## src/rtl/lfsr_stim_seq_if.sv

```systemverilog
// ---------------------------------------------------------------------------
// lfsr_stim_seq_if
// Vector stream between the stimulus sequencer and the LFSR core.
//   out_vld  source -> sink  vector valid
//   out_rdy  sink -> source  consumer ready
//   seq_num  source -> sink  seed value (WIDTH bits)
//   sw_in    source -> sink  switch value (WIDTH bits)
//   vec_idx  source -> sink  table index of the presented vector (AW bits)
// master = sequencer side, slave = consumer side.
// ---------------------------------------------------------------------------
interface lfsr_stim_seq_if #(
  parameter int WIDTH = 8,
  parameter int DEPTH = 4
);
  localparam int AW = $clog2(DEPTH);

  logic             out_vld;
  logic             out_rdy;
  logic [WIDTH-1:0] seq_num;
  logic [WIDTH-1:0] sw_in;
  logic [AW-1:0]    vec_idx;

  modport master (
    output out_vld,
    output seq_num,
    output sw_in,
    output vec_idx,
    input  out_rdy
  );

  modport slave (
    input  out_vld,
    input  seq_num,
    input  sw_in,
    input  vec_idx,
    output out_rdy
  );
endinterface

```

## src/rtl/lfsr_stim_seq.sv

```systemverilog
// ---------------------------------------------------------------------------
// lfsr_stim_seq
// Plays back a run-time-loadable table of (seq_num, sw_in) pairs to the LFSR
// core over a valid/ready handshake, with an optional idle gap between
// vectors, loop mode and chained-seed mode.
//
// Parameters: WIDTH (vector width), DEPTH (table entries, >= 2),
//             GAP (idle cycles between an accepted vector and the next).
// Ports:
//   clk, rst_n           clock, asynchronous active-low reset
//   start                one-cycle run start (ignored while busy)
//   abort                stop the current run, no done pulse
//   num_vec              vectors per pass (0 = empty run, clamped to DEPTH)
//   loop_en, chain_en    wrap to entry 0 / seed from previous sw_in
//   wr_en, wr_addr,
//   wr_seq, wr_sw        table write port (out-of-range addresses dropped)
//   vec                  vector stream (master side)
//   busy                 run in progress
//   done                 one-cycle pulse on normal completion
// ---------------------------------------------------------------------------
module lfsr_stim_seq #(
  parameter  int WIDTH = 8,
  parameter  int DEPTH = 4,
  parameter  int GAP   = 0,
  localparam int AW    = $clog2(DEPTH)
) (
  input  logic                 clk,
  input  logic                 rst_n,
  input  logic                 start,
  input  logic                 abort,
  input  logic [AW:0]          num_vec,
  input  logic                 loop_en,
  input  logic                 chain_en,
  input  logic                 wr_en,
  input  logic [AW-1:0]        wr_addr,
  input  logic [WIDTH-1:0]     wr_seq,
  input  logic [WIDTH-1:0]     wr_sw,
  lfsr_stim_seq_if.master      vec,
  output logic                 busy,
  output logic                 done
);

  // Gap counter holds GAP-1 at most; keep at least one bit when GAP <= 1.
  localparam int GW = (GAP > 1) ? $clog2(GAP) : 1;

  typedef enum logic [1:0] {
    IDLE,
    PRESENT,
    GAPW,
    DONE
  } state_t;

  state_t           state;
  logic [AW:0]      num_r;
  logic             loop_r;
  logic             chain_r;
  logic [GW-1:0]    gap_cnt;

  logic [WIDTH-1:0] tab_seq [DEPTH];
  logic [WIDTH-1:0] tab_sw  [DEPTH];

  logic             last;
  logic [AW-1:0]    nxt_idx;
  logic [WIDTH-1:0] ld_seq;
  logic [WIDTH-1:0] ld_sw;
  logic [AW:0]      num_c;

  // -------------------------------------------------------------------------
  // Vector table. Matching each entry against wr_addr drops out-of-range
  // writes naturally when DEPTH is not a power of two.
  // -------------------------------------------------------------------------
  // NOTE: the table is plain flops with an async reset so a run after reset
  // always plays back zeros; a RAM macro could not offer that guarantee.
  always_ff @(posedge clk or negedge rst_n) begin
    if (!rst_n) begin
      for (int i = 0; i < DEPTH; i++) begin
        tab_seq[i] <= '0;
        tab_sw[i]  <= '0;
      end
    end else if (wr_en) begin
      for (int i = 0; i < DEPTH; i++) begin
        if (wr_addr == AW'(i)) begin
          tab_seq[i] <= wr_seq;
          tab_sw[i]  <= wr_sw;
        end
      end
    end
  end

  // -------------------------------------------------------------------------
  // Next-vector selection. vec_idx stays on the last presented vector during
  // a gap, so the same decode serves both the back-to-back and gap paths.
  // -------------------------------------------------------------------------
  // NOTE: every output of this block gets a value on every path, otherwise
  // synthesis would infer latches.
  always_comb begin
    num_c   = (num_vec > (AW+1)'(DEPTH)) ? (AW+1)'(DEPTH) : num_vec;
    last    = ({1'b0, vec.vec_idx} == (num_r - 1'b1));
    nxt_idx = last ? '0 : vec.vec_idx + 1'b1;
    ld_sw   = tab_sw[nxt_idx];
    // Chained seed: the previous switch value seeds the next vector, except
    // at entry 0 (including a loop wrap) which always restarts from the table.
    ld_seq  = (chain_r && (nxt_idx != '0)) ? vec.sw_in : tab_seq[nxt_idx];
  end

  // -------------------------------------------------------------------------
  // Sequencer FSM with registered outputs.
  // -------------------------------------------------------------------------
  // NOTE: state and outputs use non-blocking assignments so every register
  // samples pre-edge values, independent of statement order.
  always_ff @(posedge clk or negedge rst_n) begin
    if (!rst_n) begin
      state       <= IDLE;
      num_r       <= '0;
      loop_r      <= 1'b0;
      chain_r     <= 1'b0;
      gap_cnt     <= '0;
      vec.out_vld <= 1'b0;
      vec.seq_num <= '0;
      vec.sw_in   <= '0;
      vec.vec_idx <= '0;
      busy        <= 1'b0;
      done        <= 1'b0;
    end else begin
      done <= 1'b0;
      if (abort && (state != IDLE)) begin
        // Vector fields hold their last values for post-mortem inspection.
        state       <= IDLE;
        vec.out_vld <= 1'b0;
        busy        <= 1'b0;
      end else begin
        case (state)
          IDLE: begin
            if (start && !abort) begin
              busy <= 1'b1;
              if (num_vec == '0) begin
                done  <= 1'b1;
                state <= DONE;
              end else begin
                num_r       <= num_c;
                loop_r      <= loop_en;
                chain_r     <= chain_en;
                vec.seq_num <= tab_seq[0];
                vec.sw_in   <= tab_sw[0];
                vec.vec_idx <= '0;
                vec.out_vld <= 1'b1;
                state       <= PRESENT;
              end
            end
          end

          PRESENT: begin
            if (vec.out_rdy) begin
              if (last && !loop_r) begin
                vec.out_vld <= 1'b0;
                done        <= 1'b1;
                state       <= DONE;
              end else if (GAP == 0) begin
                vec.seq_num <= ld_seq;
                vec.sw_in   <= ld_sw;
                vec.vec_idx <= nxt_idx;
              end else begin
                vec.out_vld <= 1'b0;
                gap_cnt     <= GW'(GAP - 1);
                state       <= GAPW;
              end
            end
          end

          GAPW: begin
            if (gap_cnt == '0) begin
              vec.seq_num <= ld_seq;
              vec.sw_in   <= ld_sw;
              vec.vec_idx <= nxt_idx;
              vec.out_vld <= 1'b1;
              state       <= PRESENT;
            end else begin
              gap_cnt <= gap_cnt - 1'b1;
            end
          end

          DONE: begin
            busy  <= 1'b0;
            state <= IDLE;
          end

          default: state <= IDLE;
        endcase
      end
    end
  end

endmodule

```

## src/flat_wrapper.sv

```systemverilog
// flat-port wrapper written by rule: the top's interface ports become plain ports
module lfsr_stim_seq_flat 
#(
  parameter  int WIDTH = 8,
  parameter  int DEPTH = 4,
  parameter  int GAP   = 0,
  localparam int AW    = $clog2(DEPTH)
)
  (clk, rst_n, start, abort, num_vec, loop_en, chain_en, wr_en, wr_addr, wr_seq, wr_sw, busy, done, vec_out_vld, vec_seq_num, vec_sw_in, vec_vec_idx, vec_out_rdy);
  lfsr_stim_seq_if #(.WIDTH(WIDTH), .DEPTH(DEPTH)) vec_i ();
  input  logic clk;
  input  logic rst_n;
  input  logic start;
  input  logic abort;
  input  logic [AW:0] num_vec;
  input  logic loop_en;
  input  logic chain_en;
  input  logic wr_en;
  input  logic [AW-1:0] wr_addr;
  input  logic [WIDTH-1:0] wr_seq;
  input  logic [WIDTH-1:0] wr_sw;
  output logic busy;
  output logic done;
  output wire logic [$bits(vec_i.out_vld)-1:0] vec_out_vld;
  output wire logic [$bits(vec_i.seq_num)-1:0] vec_seq_num;
  output wire logic [$bits(vec_i.sw_in)-1:0] vec_sw_in;
  output wire logic [$bits(vec_i.vec_idx)-1:0] vec_vec_idx;
  input wire logic [$bits(vec_i.out_rdy)-1:0] vec_out_rdy;
  assign vec_out_vld = vec_i.out_vld;
  assign vec_seq_num = vec_i.seq_num;
  assign vec_sw_in = vec_i.sw_in;
  assign vec_vec_idx = vec_i.vec_idx;
  assign vec_i.out_rdy = vec_out_rdy;
  lfsr_stim_seq #(.WIDTH(WIDTH), .DEPTH(DEPTH), .GAP(GAP)) u_core (.clk(clk), .rst_n(rst_n), .start(start), .abort(abort), .num_vec(num_vec), .loop_en(loop_en), .chain_en(chain_en), .wr_en(wr_en), .wr_addr(wr_addr), .wr_seq(wr_seq), .wr_sw(wr_sw), .vec(vec_i), .busy(busy), .done(done));
endmodule
```

## config.mk

```make
export PLATFORM = ihp-sg13g2
export DESIGN_NAME = lfsr_stim_seq_flat
export DESIGN_NICKNAME = d
export VERILOG_FILES = /design/src/rtl/lfsr_stim_seq_if.sv /design/src/rtl/lfsr_stim_seq.sv /design/src/flat_wrapper.sv
export SDC_FILE = /design/constraint.sdc
export NUM_CORES = 1
export LEC_CHECK = 0
export ABC_CLOCK_PERIOD_IN_PS = 1290
export BUFFER_PORTS_ARGS = -buffer_cell sg13g2_buf_2
export CORE_AREA = 20 20 147 150
export DETAILED_ROUTE_END_ITERATION = 16
export DIE_AREA = 0 0 167 170
export PLACE_DENSITY = 0.74
export SLEW_MARGIN = 40
export SYNTH_ARGS = -nofsm -noshare
export SYNTH_HDL_FRONTEND = slang
export SYNTH_SLANG_ARGS = --single-unit
```

## constraint.sdc

```tcl
create_clock -name clk -period 1.29 [get_ports clk]
set_input_delay 0.129 -clock clk [delete_from_list [all_inputs] [get_ports clk]]
set_output_delay 0.129 -clock clk [all_outputs]
set_load 0.01 [all_outputs]
```

== After elaboration in Yosys (flattened, before gate mapping) ==
Cells that the tools add are included.

* Word-level logic and storage cells: 119
* Input port bits: 29
* Output and inout bits: 21
* Bits in registers: 93

* Reductions and logical operators: 24
* Multiplexer cells: 51
* Magnitude comparators: 2
* Eq/ne operators: 17
* Bitwise gates (word level): 3
* Add/subtract/negate cells: 3

{| class="wikitable"
|+ Operator list
! operator !! number
|-
| $mux W8 || 15
|-
| $pmux W8 S3 || 2
|-
| $bmux W8 S2 || 2
|-
| $mux W2 || 12
|-
| $mux W1 || 14
|-
| $reduce_and A2 Y1 || 6
|-
| $eq A2 B2 Y1 const B || 4
|-
| $ne A2 B2 Y1 const B || 4
|-
| $pmux W2 S4 || 1
|-
| $reduce_and A4 Y1 || 2
|-
| $reduce_and A7 Y1 || 1
|-
| $ne A3 B1 Y1 const B || 2
|-
| $ne A3 B2 Y1 const B || 2
|-
| $pmux W2 S3 || 1
|-
| $reduce_and A6 Y1 || 1
|-
| $reduce_bool A3 Y1 || 2
|-
| $eq A2 B1 Y1 const B || 2
|-
| $logic_and A1 B1 Y1 || 4
|-
| $logic_not A2 Y1 || 2
|-
| $pmux W1 S2 || 2
|-
| $reduce_bool A2 Y1 || 2
|-
| $reduce_bool A4 Y1 || 1
|-
| $eq A2 B3 Y1 || 1
|-
| $ge A3 B3 Y1 const B || 1
|-
| 12 further kinds || 14
|}

== Longest topological paths before layout ==
Gate-level depths: netlist (run 1).

* Depth in word-level cells: 11
* Depth in mapped cells: 9
* Mapped depth without buffers: 6

== Worst setup path before layout (run 1) ==
No wires, ideal clock.

* Kind: register to register
* Start point: reg, netlist name u_core.vec.vec_idx[1]
* End point: reg, netlist name u_core.vec.vec_idx[0]
* Cell stages (with the launch flop): 9
* Path buffers: 3
* Data required time: 1.168 ns
* Data arrival time: 1.111 ns
* Slack: 0.058 ns
* Period minus slack after synthesis: 1.232 ns
* Setup time: 0.122 ns
* Path through: dfrbpq_1 buf_16 xnor2_1 and2_1 a221oi_1 o21ai_1 buf_4 buf_16 mux2_1

* Cells in the longest elaborated chain, start to end: 5
* Elaborated cells between the ends (all ways): 9
* Those cells by class: eq/ne: 2; mux: 5; reduce/logical: 2

{| class="wikitable"
|+ Ends and longest elaborated chain
! element !! line !! RTL
|-
| $eq A2 B3 Y1 * || lfsr_stim_seq.sv:98 || <nowiki>last = ({1'b0, vec.vec_idx} == (num_r - 1'b1));</nowiki>
|-
| $mux W2 || lfsr_stim_seq.sv:99 || <nowiki>nxt_idx = last ? '0 : vec.vec_idx + 1'b1;</nowiki>
|-
| $mux W2 || lfsr_stim_seq.sv:154 || <nowiki>if (last && !loop_r) begin</nowiki>
|-
| $mux W2 || lfsr_stim_seq.sv:153 || <nowiki>if (vec.out_rdy) begin</nowiki>
|-
| $pmux W2 S3 || lfsr_stim_seq.sv:132 || <nowiki>case (state)</nowiki>
|}

Mark *: on every way between the ends. The rest lies on a longest branch, timed or not. The select of a mux whose other input is x is not followed.
A chain may end at the register's enable or synchronous reset.

== Worst setup path in the final report (run 1) ==
* Start point: reg u_core.num_r[1]
* End point: reg, netlist name u_core.vec.seq_num[3]

* Cells in the longest elaborated chain, start to end: 11
* Elaborated cells between the ends (all ways): 17
* Those cells by class: add/sub: 1; eq/ne: 2; mux: 9; bitwise: 1; reduce/logical: 4

{| class="wikitable"
|+ Ends and longest elaborated chain
! element !! line !! RTL
|-
| start: declaration || lfsr_stim_seq.sv:54 || <nowiki>logic [AW:0] num_r;</nowiki>
|-
| start signal: assignment || lfsr_stim_seq.sv:140 || <nowiki>num_r <= num_c;</nowiki>
|-
| $sub A3 B1 Y3 * || lfsr_stim_seq.sv:98 ||
|-
| $eq A2 B3 Y1 * || lfsr_stim_seq.sv:98 ||
|-
| $mux W2 || lfsr_stim_seq.sv:99 ||
|-
| $not A2 Y3 (not written as such) || lfsr_stim_seq.sv:103 || <nowiki>ld_seq = (chain_r && (nxt_idx != '0)) ? vec.sw_in : tab_seq[nxt_idx];</nowiki>
|-
| $bmux W8 S2 || lfsr_stim_seq.sv:103 ||
|-
| $mux W8 (not written as such) (2 in a row) || lfsr_stim_seq.sv:103 ||
|-
| $mux W8 || lfsr_stim_seq.sv:103 ||
|-
| $mux W8 || lfsr_stim_seq.sv:154 ||
|-
| $mux W8 || lfsr_stim_seq.sv:153 ||
|-
| $pmux W8 S3 || lfsr_stim_seq.sv:132 ||
|}

Marked as above.

==> results of run 1 <==
==> cell usage after synthesis (all sizes together) <==
master  number  area (um2)
nor2         6        47.2
nand4        1        10.9
a21o         3        38.1
dfrbpq      92        4510
mux2        67        1220
nand2       33         240
xor2         1        14.5
nand3        4        36.3
nand2b      11        99.8
a22oi       12         130
buf         21         361
or3          1        12.7
o21ai       19         172
xnor2        3        43.5
a21oi       10        96.2
nor3         6        68.9
and3         1        12.7
nand3b       2        25.4
or2          1        9.07
mux4         8         305
inv         16        87.1
nor2b        8        76.2
a221oi      17         247
and2         4        36.3
==> layer usage <==
layer	global-route usage [%]	share of wire (%)	up-vias
Metal1	-	-	1579
Metal4	0	2.1	0
Metal3	10.7	43	57
Metal5	0	0	-
Metal2	17.2	55	1386
==> layout make-up <==
type | instances | share of cell area, %
sequential | 92 | 48.2
multi-input combinational | 218 | 31.6
timing repair buffer | 125 | 14.8
clock buffer | 17 | 4.19
inverter | 16 | 0.931
clock inverter | 4 | 0.233
==> path summary, 6_finish.rpt <==
check / from / to / slack (ns) / cells after the start
min reg2reg: u_core.vec.seq_num[3] / u_core.vec.seq_num[3] / 0.30 / 2
max reg2reg: u_core.num_r[1] / u_core.vec.seq_num[3] / 0.03 / 8
min in group asynchronous: rst_n / u_core.vec.sw_in[4] / 0.16 / 2
max in group asynchronous: rst_n / u_core.tab_sw[11] / 0.80 / 3
min: wr_seq[7] / u_core.tab_seq[31] / 0.02 / 2
max: u_core.num_r[1] / u_core.vec.seq_num[3] / 0.03 / 8
==> state kept, by name (all words and copies together), names as in the netlist, 2 cells and up <==
signal / flops
u_core.vec.seq_num: 8
u_core.state: 2
u_core.tab_seq: 32
u_core.vec.sw_in: 8
u_core.vec.vec_idx: 2
u_core.num_r: 3
u_core.tab_sw: 32
==> worst max-delay path, cell delays in order, from the launching register on <==
cell and delay [ns]:
sg13g2_dfrbpq_2 0.21, sg13g2_xnor2_1 0.15, sg13g2_and2_1 0.11, sg13g2_a221oi_1 0.14
sg13g2_o21ai_1 0.14, sg13g2_buf_2 0.13, sg13g2_buf_8 0.09, sg13g2_a221oi_1 0.10
sg13g2_a22oi_1 0.07
==> repair_timing <==
| action | 4_1_cts | 5_1_grt |
|---|---|---|
| setup endpoints to repair | 13 | 18 |
| gates resized for setup | 0 | 25 |
| hold endpoints to repair | 30 | 12 |
| hold buffers | 11 | 5 |
| pin swaps | 2 | 8 |
| setup buffers | 3 | 2 |
==> cell families (layout without fill, tap and decap cells) <==
group,count (synthesis),after routing
buffers and inverters,37,162
multiplexers,75,75
AND/OR/NAND/NOR,78,78
AO/OA/AOI/OAI,61,61
flip-flops,92,92
XOR/XNOR,4,4
==> where the power goes <==
part	total (mW)	switching [mW]	internal, mW
clock	1.63	0.683	0.943
combinational	1.66	0.707	0.955
sequential	4.88	0.276	4.60
==> stage by stage <==
stage | instance area [um2] | setup WS, ns | utilization, % | TNS (ns) | cells
final | 9360 | 0.0254 | 59.2 | 0 | 472
after CTS | 9140 | 0.00557 | 57.8 | 0 | 466
after floorplan | 7890 | 0.0576 | - | 0 | 347
after detailed placement | 8490 | -0.0466 | 53.7 | -0.346 | 431
after global routing | 9360 | -0.0503 | 59.2 | -0.446 | 472
after global placement | 8490 | -0.0289 | 53.7 | -0.0540 | 431
==> flow_metrics.tcl, run 1 <==
set metrics [dict create \
    dieWidth_um 167 \
    slew_headroom_pct 89.4 \
    overflow 0 \
    cts_tree "built" \
    num-nets-final 499 \
    mostFrequentLayoutCell "sg13g2_dfrbpq_1" \
    area.sequential_um2 4510 \
    tightestPinTransition_ns 0.265 \
    cp_max_fo 7 \
    place_hpwl_mm 10.5 \
    multi_input_area_um2 2960 \
    drtPass1Iterations 4 \
    grt_pass1_vias 3286 \
    drv_slew 0 \
    clockBufferDepth 2 \
    ys_seq_elements 92 \
    fanout_violations 1 \
    detail_route.iter0.violations 131 \
    vias_per_cell 6.40 \
    die-area_um2 28400 \
    hold-worst-slack_ns 0.0208 \
    tritoncts_num_sinks 92 \
    placeableCoreArea_um2 15800 \
    worst_clock_skew_ns 0.00483 \
    core.rowCount 33 \
    syn_inst 347 \
    cts.reportedPaths.clkPinSlew_ns 0.04 \
    yosys.area_share.xor_xnor_pct 0.736 \
    grt_pass1_wl_mm 21.8 \
    drive_gt1_share_pct 22.5 \
    power.static_leakage_nw 476 \
    final_period_minus_worst_setup_slack_ns 1.26 \
    synth.cell_area_um2 7890 \
    timing.critical_path.arrival_ns 1.47 \
    synth-simple-area-share_pct 8.55 \
    route.vias.total 3022 \
    compound_gate_portion_of_the_synthesized_area_pct 8.66 \
    timing.critical_path.required_ns 1.50 \
    synthToLayoutAreaGrowth_pct 18.5 \
    cp-end-kind "flop" \
    run_status "finished with violations" \
    grtUsageTotal_pct 6.76 \
    hold_viol_final 0 \
    cts_max_level 4 \
    mostFrequentLayoutCells "sg13g2_dfrbpq_1, sg13g2_mux2_1, sg13g2_buf_2" \
    num-fill-cells 774 \
    num_tap_cells 0 \
    design.portCount 50 \
    largest_family_of_logic_cells_by_synthesized_area "multiplexers" \
    wl_metal2_mm 7.64 \
    synth_cell_types 32 \
    gp_routability_congestion 0.496 \
    synth-seq-area-share_pct 57.1 \
    cts_made_buffers 17 \
    crit_type "reg -> reg" \
    wl_metal4_um 293 \
    worstSkewPairLatency_ns 0.33 \
    hold_class "in -> reg" \
    initial_utilization_pct 49.9 \
    buffer_ports.inserted 49 \
    grt_setup_unrepaired "yes" \
    synth.area.mux_share_pct 19.3 \
    routed-wl-metal3_mm 5.99 \
    drc 0 \
    power.density_nw_per_um2 873 \
    max_capacitance_violation_count 0 \
    drt_wl_total_mm 13.9 \
    clk_root_buf "sg13g2_buf_4" \
    failed_checks "max-fanout violations" \
    ir_drop_v 0.0182 \
    period_share_pct 98.0 \
    post_drt_wl_per_cell_um 29.5 \
    antenna_found_initial 0 \
    achievable-frequency_mhz 791 \
    route.antenna.remaining_nets 0 \
    pin_count_of_the_biggest_net_entering_global_routing 17 \
    yosysWarnings 1 \
    critPathLaunchType "flop" \
    die_height_um 170 \
    synthesis.nets 376 \
    synthesis.area_per_instance_um2 22.7 \
    total_power_mw 8.16 \
    antenna_cells 0 \
    number_of_failing_setup_endpoints_in_the_final_timing_report 0 \
]
Power figures use the tool's default switching activity.
==> run 2: changes to the inputs <==
--- a/config.mk
+++ b/config.mk
@@ -7,9 +7,9 @@
 export LEC_CHECK = 0
 export ABC_CLOCK_PERIOD_IN_PS = 1290
 export BUFFER_PORTS_ARGS = -buffer_cell sg13g2_buf_2
-export CORE_AREA = 20 20 147 150
+export CORE_AREA = 20 20 172 130
 export DETAILED_ROUTE_END_ITERATION = 16
-export DIE_AREA = 0 0 167 170
+export DIE_AREA = 0 0 192 150
 export PLACE_DENSITY = 0.74
 export SLEW_MARGIN = 40
 export SYNTH_ARGS = -nofsm -noshare
==> run 2 against run 1 <==
Effect of this change: the run still ends with max-fanout violations unresolved; via count is 1.7% higher; highest routed layer unchanged; count of clock-buffer cells in the layout stayed put; worst hold slack worse by 0.011 ns; register-to-register slack worse by 0.02 ns.
==> flow_metrics.tcl, run 2 (synthesized netlist as in run 1, its figures left out) <==
set metrics [dict create \
    period_share_pct 99.6 \
    pwr-share-comb_pct 18.2 \
    grt.busiest_layer "Metal2" \
    slew_headroom_pct 83.6 \
    cts.reportedPaths.clkPinSlew_ns 0.03 \
    hold_viol_final 0 \
    failed_checks "max-fanout violations" \
    cts_max_level 4 \
    die-area_um2 28800 \
    clockBufferDepth 2 \
    gp_routability_congestion 0.498 \
    critPathLaunchType "flop" \
    die_height_um 150 \
    tightestPinTransition_ns 0.411 \
    placeableCoreArea_um2 16100 \
    metal3_usage_pct 11.8 \
    antenna_cells 0 \
    worst_clock_skew_ns 0.00471 \
    power.internal_mw 7.41 \
    grt_setup_unrepaired "yes" \
    detail_route.iter0.violations 141 \
    tritoncts_num_sinks 92 \
    cts_tree "built" \
    metal4_usage_pct 0 \
    drc 0 \
    p_sw_share_pct 20.1 \
    wl_metal2_mm 7.36 \
    cts_made_buffers 17 \
    drv_slew 0 \
    initial_utilization_pct 49.2 \
    synthToLayoutAreaGrowth_pct 20.0 \
    cpPeakStageDelay_ns 0.30 \
    placement.cell_area_um2 8470 \
    pwr-share-seq_pct 52.6 \
    power.density_nw_per_um2 978 \
    pin_count_of_the_biggest_net_entering_global_routing 17 \
    worst_path_max_delay_cell "sg13g2_mux4_1" \
    crit_type "reg -> reg" \
    grt_util_metal2_pct 16.7 \
    worstPathCellList "xnor2_1, a21oi_2, buf_1, mux4_1, nand2_1, a22oi_1" \
    grt_pass1_vias 3304 \
    num-fill-cells 784 \
    mostFrequentLayoutCells "sg13g2_dfrbpq_1, sg13g2_mux2_1, sg13g2_buf_2" \
    worstPathBufferInverterCount 1 \
    core.rowCount 28 \
    fanout_violations 1 \
    achievable-frequency_mhz 778 \
    cp_max_fo 6 \
    vias_per_cell 6.59 \
    final_period_minus_worst_setup_slack_ns 1.28 \
    design.portCount 50 \
    run_status "finished with violations" \
    share_of_total_power_in_the_clock_network_pct 29.3 \
    drive_gt1_share_pct 23.2 \
    switching_power_summed_over_all_nets_mw 1.86 \
    total_power_mw 9.27 \
    drt_wl_total_mm 14.6 \
    timing.critical_path.arrival_ns 1.45 \
    area.sequential_um2 4520 \
    routed-wl-metal3_mm 6.95 \
    stdcell_area_um2 9470 \
    overflow 0 \
    grt_pass1_wl_mm 22.2 \
    hold_class "in -> reg" \
    clk_root_buf "sg13g2_buf_8" \
    num-nets-final 493 \
    power.static_leakage_nw 489 \
    buffer_ports.inserted 49 \
    timing.critical_path.required_ns 1.46 \
    cp-end-kind "flop" \
    post_drt_wl_per_cell_um 31.3 \
    antenna_found_initial 0 \
    timing.critical_path.max_delay_family "multiplexers" \
    drtPass1Iterations 4 \
    number_of_failing_setup_endpoints_in_the_final_timing_report 0 \
    grtUsageTotal_pct 6.99 \
    mostFrequentLayoutCell "sg13g2_dfrbpq_1" \
    worstSkewPairLatency_ns 0.30 \
    place_hpwl_mm 11.0 \
    max_capacitance_violation_count 0 \
    dieWidth_um 192 \
    ir_drop_v 0.00554 \
    reg.largest.list "u_core.tab_seq: 32 flops, u_core.tab_sw: 32 flops" \
    num_tap_cells 0 \
    route.antenna.remaining_nets 0 \
    multi_input_area_um2 2970 \
    route.vias.total 3073 \
    wl_metal4_um 282 \
]
## run 2: cell types whose count changed in the layout (fill, tap and decap cells not counted), sizes merged
| cell | previous run | this run |
|---|---|---|
| dlygate4sd3 | 16 | 2 |
| buf | 126 | 134 |
## run 2: worst register-to-register path: stages, from the launching register on
cell and delay (ns):
sg13g2_dfrbpq_2 0.20, sg13g2_xnor2_1 0.15, sg13g2_a21oi_2 0.13, sg13g2_buf_1 0.26, sg13g2_mux4_1 0.30, sg13g2_nand2_1 0.06
sg13g2_a22oi_1 0.06
## run 2: cell type report
| class | count | share of cell area [%] |
|---|---|---|
| clock buffers | 17 | 7.91 |
| clock inverters | 4 | 0.230 |
| inverters | 16 | 0.919 |
| multi-input cells | 218 | 31.3 |
| flip-flops and latches | 92 | 47.7 |
| repair buffers | 119 | 11.9 |
## run 2: what timing repair did
action                     4_1_cts  5_1_grt
gates resized for setup          3       19
hold buffers                     0        2
hold endpoints to repair         0        2
pin swaps                        2       11
setup buffers                    4       13
setup endpoints to repair        9       19
## run 2: worst paths after layout
path | from | endpoint | slack, ns | cells after the start
worst max-delay path | u_core.num_r[1] | u_core.vec.seq_num[3] | 0.005 | 6
worst min-delay path | num_vec[1] | u_core.num_r[1] | 0.01 | 3
worst max register to register | u_core.num_r[1] | u_core.vec.seq_num[3] | 0.005 | 6
worst min register to register | u_core.vec.seq_num[5] | u_core.vec.seq_num[5] | 0.29 | 2
max in group asynchronous | rst_n | u_core.num_r[2] | 0.79 | 3
min in group asynchronous | rst_n | u_core.tab_sw[20] | 0.05 | 1
## run 2: power groups by stage
| stage | clock, mW | combinational (mW) | sequential, mW |
|---|---|---|---|
| after floorplan | 0 | 1.12 | 4.84 |
| after global routing | 2.85 | 1.82 | 4.91 |
| after detailed placement | 0 | 1.55 | 4.90 |
| after global placement | 0 | 1.51 | 4.88 |
| final | 2.71 | 1.68 | 4.87 |
| after CTS | 2.74 | 1.58 | 4.88 |
## run 2: per-layer routing
metal,part of all wire (%),vias to the layer above
Metal5,0,-
Metal4,1.9,0
Metal3,48,68
Metal2,50,1434
Metal1,-,1571
## run 2: per-stage QoR
stage	util [%]	hold slack, ns	cells	setup slack (ns)	TNS (ns)
floorplan	-	0.223	347	0.0576	0
global placement	52.7	0.287	428	0.0175	0
finish	59.0	0.0102	466	0.00530	0
global route	59.0	0.00458	466	-0.0784	-0.866
detailed placement	52.7	0.288	428	-0.0354	-0.0823
CTS	57.8	0.00302	453	0.00170	0
==> run 3: changes to the inputs <==
--- a/config.mk
+++ b/config.mk
@@ -7,10 +7,13 @@
 export LEC_CHECK = 0
 export ABC_CLOCK_PERIOD_IN_PS = 1290
 export BUFFER_PORTS_ARGS = -buffer_cell sg13g2_buf_2
-export CORE_AREA = 20 20 172 130
+export CELL_PAD_IN_SITES_DETAIL_PLACEMENT = 0
+export CELL_PAD_IN_SITES_GLOBAL_PLACEMENT = 2
+export CORE_AREA = 20 20 185 139
 export DETAILED_ROUTE_END_ITERATION = 16
-export DIE_AREA = 0 0 192 150
-export PLACE_DENSITY = 0.74
+export DIE_AREA = 0 0 205 159
+export PLACE_DENSITY = 0.83
+export SETUP_SLACK_MARGIN = 0.15
 export SLEW_MARGIN = 40
 export SYNTH_ARGS = -nofsm -noshare
 export SYNTH_HDL_FRONTEND = slang
==> run 3 against run 2 <==
Effect of this change: the run still ends with max-fanout violations unresolved; flip-flop and latch count unchanged; cell area up 2.2%; clock skew down 0.0012 ns; sequential power about the same; critical path depth up 2; power up 0.87%; largest cell class unchanged; clock power about the same; cell count up 4.1%; setup slack better by 0.028 ns; first-iteration DRC count down 26%.
==> flow_metrics.tcl, run 3 (synthesized netlist as in run 1, its figures left out) <==
set metrics [dict create \
    buffer_ports.inserted 49 \
    period_share_pct 97.4 \
    design.portCount 50 \
    slew_headroom_pct 88.0 \
    area.sequential_um2 4510 \
    cp_max_fo 7 \
    timing.rr.start "u_core.vec.vec_idx[1]" \
    post_drt_wl_per_cell_um 30.5 \
    overflow 0 \
    tightestPinTransition_ns 0.301 \
    cts_tree "built" \
    grt_setup_unrepaired "yes" \
    final_period_minus_worst_setup_slack_ns 1.26 \
    clk_root_buf "sg13g2_buf_8" \
    min_from "loop_en" \
    synthToLayoutAreaGrowth_pct 22.6 \
    antenna_found_initial 0 \
    num_tap_cells 0 \
    pin_count_of_the_biggest_net_entering_global_routing 17 \
    cts_made_buffers 17 \
    grt_pass1_vias 3437 \
    worst_path_max_delay_cell "sg13g2_dfrbpq_2" \
    crit_type "reg -> reg" \
    multi_input_area_um2 2960 \
    initial_utilization_pct 42.3 \
    rrSetupSlack_ns 0.03 \
    clockBufferDepth 2 \
    critPathLaunchType "flop" \
    grtUsageTotal_pct 6.22 \
    core.rowCount 30 \
    wl_metal4_um 198 \
    number_of_failing_setup_endpoints_in_the_final_timing_report 0 \
    place_hpwl_mm 11.1 \
    route.antenna.remaining_nets 0 \
    hold_class "in -> reg" \
    timing.rr.end "u_core.vec.sw_in[2]" \
    cts.reportedPaths.clkPinSlew_ns 0.03 \
    fanout_violations 1 \
    cp-end-kind "flop" \
    achievable-frequency_mhz 796 \
    mostFrequentLayoutCells "sg13g2_dfrbpq_1, sg13g2_buf_2, sg13g2_mux2_1" \
    vias_per_cell 6.45 \
    cpPeakStageDelay_ns 0.20 \
    die_height_um 159 \
    grt_pass1_wl_mm 22.9 \
    placeableCoreArea_um2 18700 \
    tritoncts_num_sinks 92 \
    num-fill-cells 1019 \
    die-area_um2 32600 \
    power.density_nw_per_um2 966 \
    holdPathEnd "u_core.loop_r" \
    dieWidth_um 205 \
    drc 0 \
    antenna_cells 0 \
    max_capacitance_violation_count 0 \
    gp_routability_congestion 0.493 \
    placement.cell_area_um2 8570 \
    utilization_pct 51.8 \
    timing.critical_path.arrival_ns 1.42 \
    num-nets-final 512 \
    hold_viol_final 0 \
    stdcell_area_um2 9680 \
    wl_metal2_mm 7.00 \
    route.vias.total 3129 \
    detail_route.iter0.violations 105 \
    reg2reg_path_depth 8 \
    drtPass1Iterations 4 \
    worstSkewPairLatency_ns 0.30 \
    mostFrequentLayoutCell "sg13g2_dfrbpq_1" \
    cts_max_level 4 \
    reg.largest.list "u_core.tab_seq: 32 flops, u_core.tab_sw: 32 flops" \
    whs_path_depth 2 \
    ir_drop_v 0.00766 \
    failed_checks "max-fanout violations" \
    drv_slew 0 \
    power.static_leakage_nw 635 \
    run_status "finished with violations" \
    worst_clock_skew_ns 0.00356 \
    worstPathCellList "xnor2_1, buf_1, a21oi_2, nor2b_2, and2_2, a221oi_1, buf_2, o21ai_1" \
    drt_wl_total_mm 14.8 \
    timing.critical_path.required_ns 1.46 \
    routed-wl-metal3_mm 7.58 \
    drive_gt1_share_pct 24.5 \
]
[run 3: repair_timing]
action                     4_1_cts  5_1_grt
hold buffers                     1        0
gates resized for setup         21       15
hold endpoints to repair         1        0
setup buffers                   14        5
setup endpoints to repair       18       21
pin swaps                       10       15
gates cloned                     0        0
[run 3: metal layers]
metal   vias to the layer above  share of wire, %  global-route usage (%)
Metal2                     1483                47                    13.0
Metal5                        -             0.081                       0
Metal3                       40                51                    11.9
Metal4                        2               1.3                       0
Metal1                     1604                 -                       -
[run 3: layout make-up]
class,count,area share (%)
sequential,92,46.6
multi-input combinational,218,30.6
timing repair buffer,138,13.9
clock buffer,17,7.74
inverter,16,0.900
clock inverter,4,0.225
[run 3: how the worst max path moves through the flow]
stage | end | startpoint | slack, ns | depth (start not counted)
after global routing | u_core.vec.sw_in[2] | u_core.num_r[1] | -0.05 | 10
final | u_core.vec.sw_in[2] | u_core.vec.vec_idx[1] | 0.03 | 8
after global placement | u_core.vec.sw_in[1] | u_core.num_r[0] | -0.04 | 8
after detailed placement | u_core.vec.sw_in[1] | u_core.num_r[1] | -0.02 | 8
after CTS | u_core.vec.sw_in[2] | u_core.vec.vec_idx[1] | 0.08 | 8
after floorplan | u_core.vec.vec_idx[0] | u_core.vec.vec_idx[1] | 0.12 | 8
[run 3: critical path, delay by kind of cell, from the launching register on]
| family | cells | cell delay (ns) |
|---|---|---|
| AO/OA/AOI/OAI | 3 | 0.28 |
| AND/OR/NAND/NOR | 2 | 0.33 |
| XOR/XNOR | 1 | 0.12 |
| buffers and inverters | 2 | 0.19 |
| flip-flops | 1 | 0.20 |
[run 3: metrics by stage]
step	hold slack, ns	TNS [ns]	setup WS (ns)	power [mW]	instances
3_5_place_dp	0.291	-0.0501	-0.0220	6.48	444
6_report	0.0248	0	0.0338	9.35	485
5_1_grt	0.00648	-0.240	-0.0495	9.69	485
3_3_place_gp	0.288	-0.223	-0.0362	6.47	444
4_1_cts	0.00922	0	0.0817	9.36	480
2_1_floorplan	0.223	0	0.117	5.96	347
[run 3: report_power, final]
group          total (mW)  internal [mW]  switching (mW)
logic                1.77           1.01           0.757
clock network        2.72           1.86           0.857
registers            4.86           4.61           0.252
total                9.35           7.48            1.87
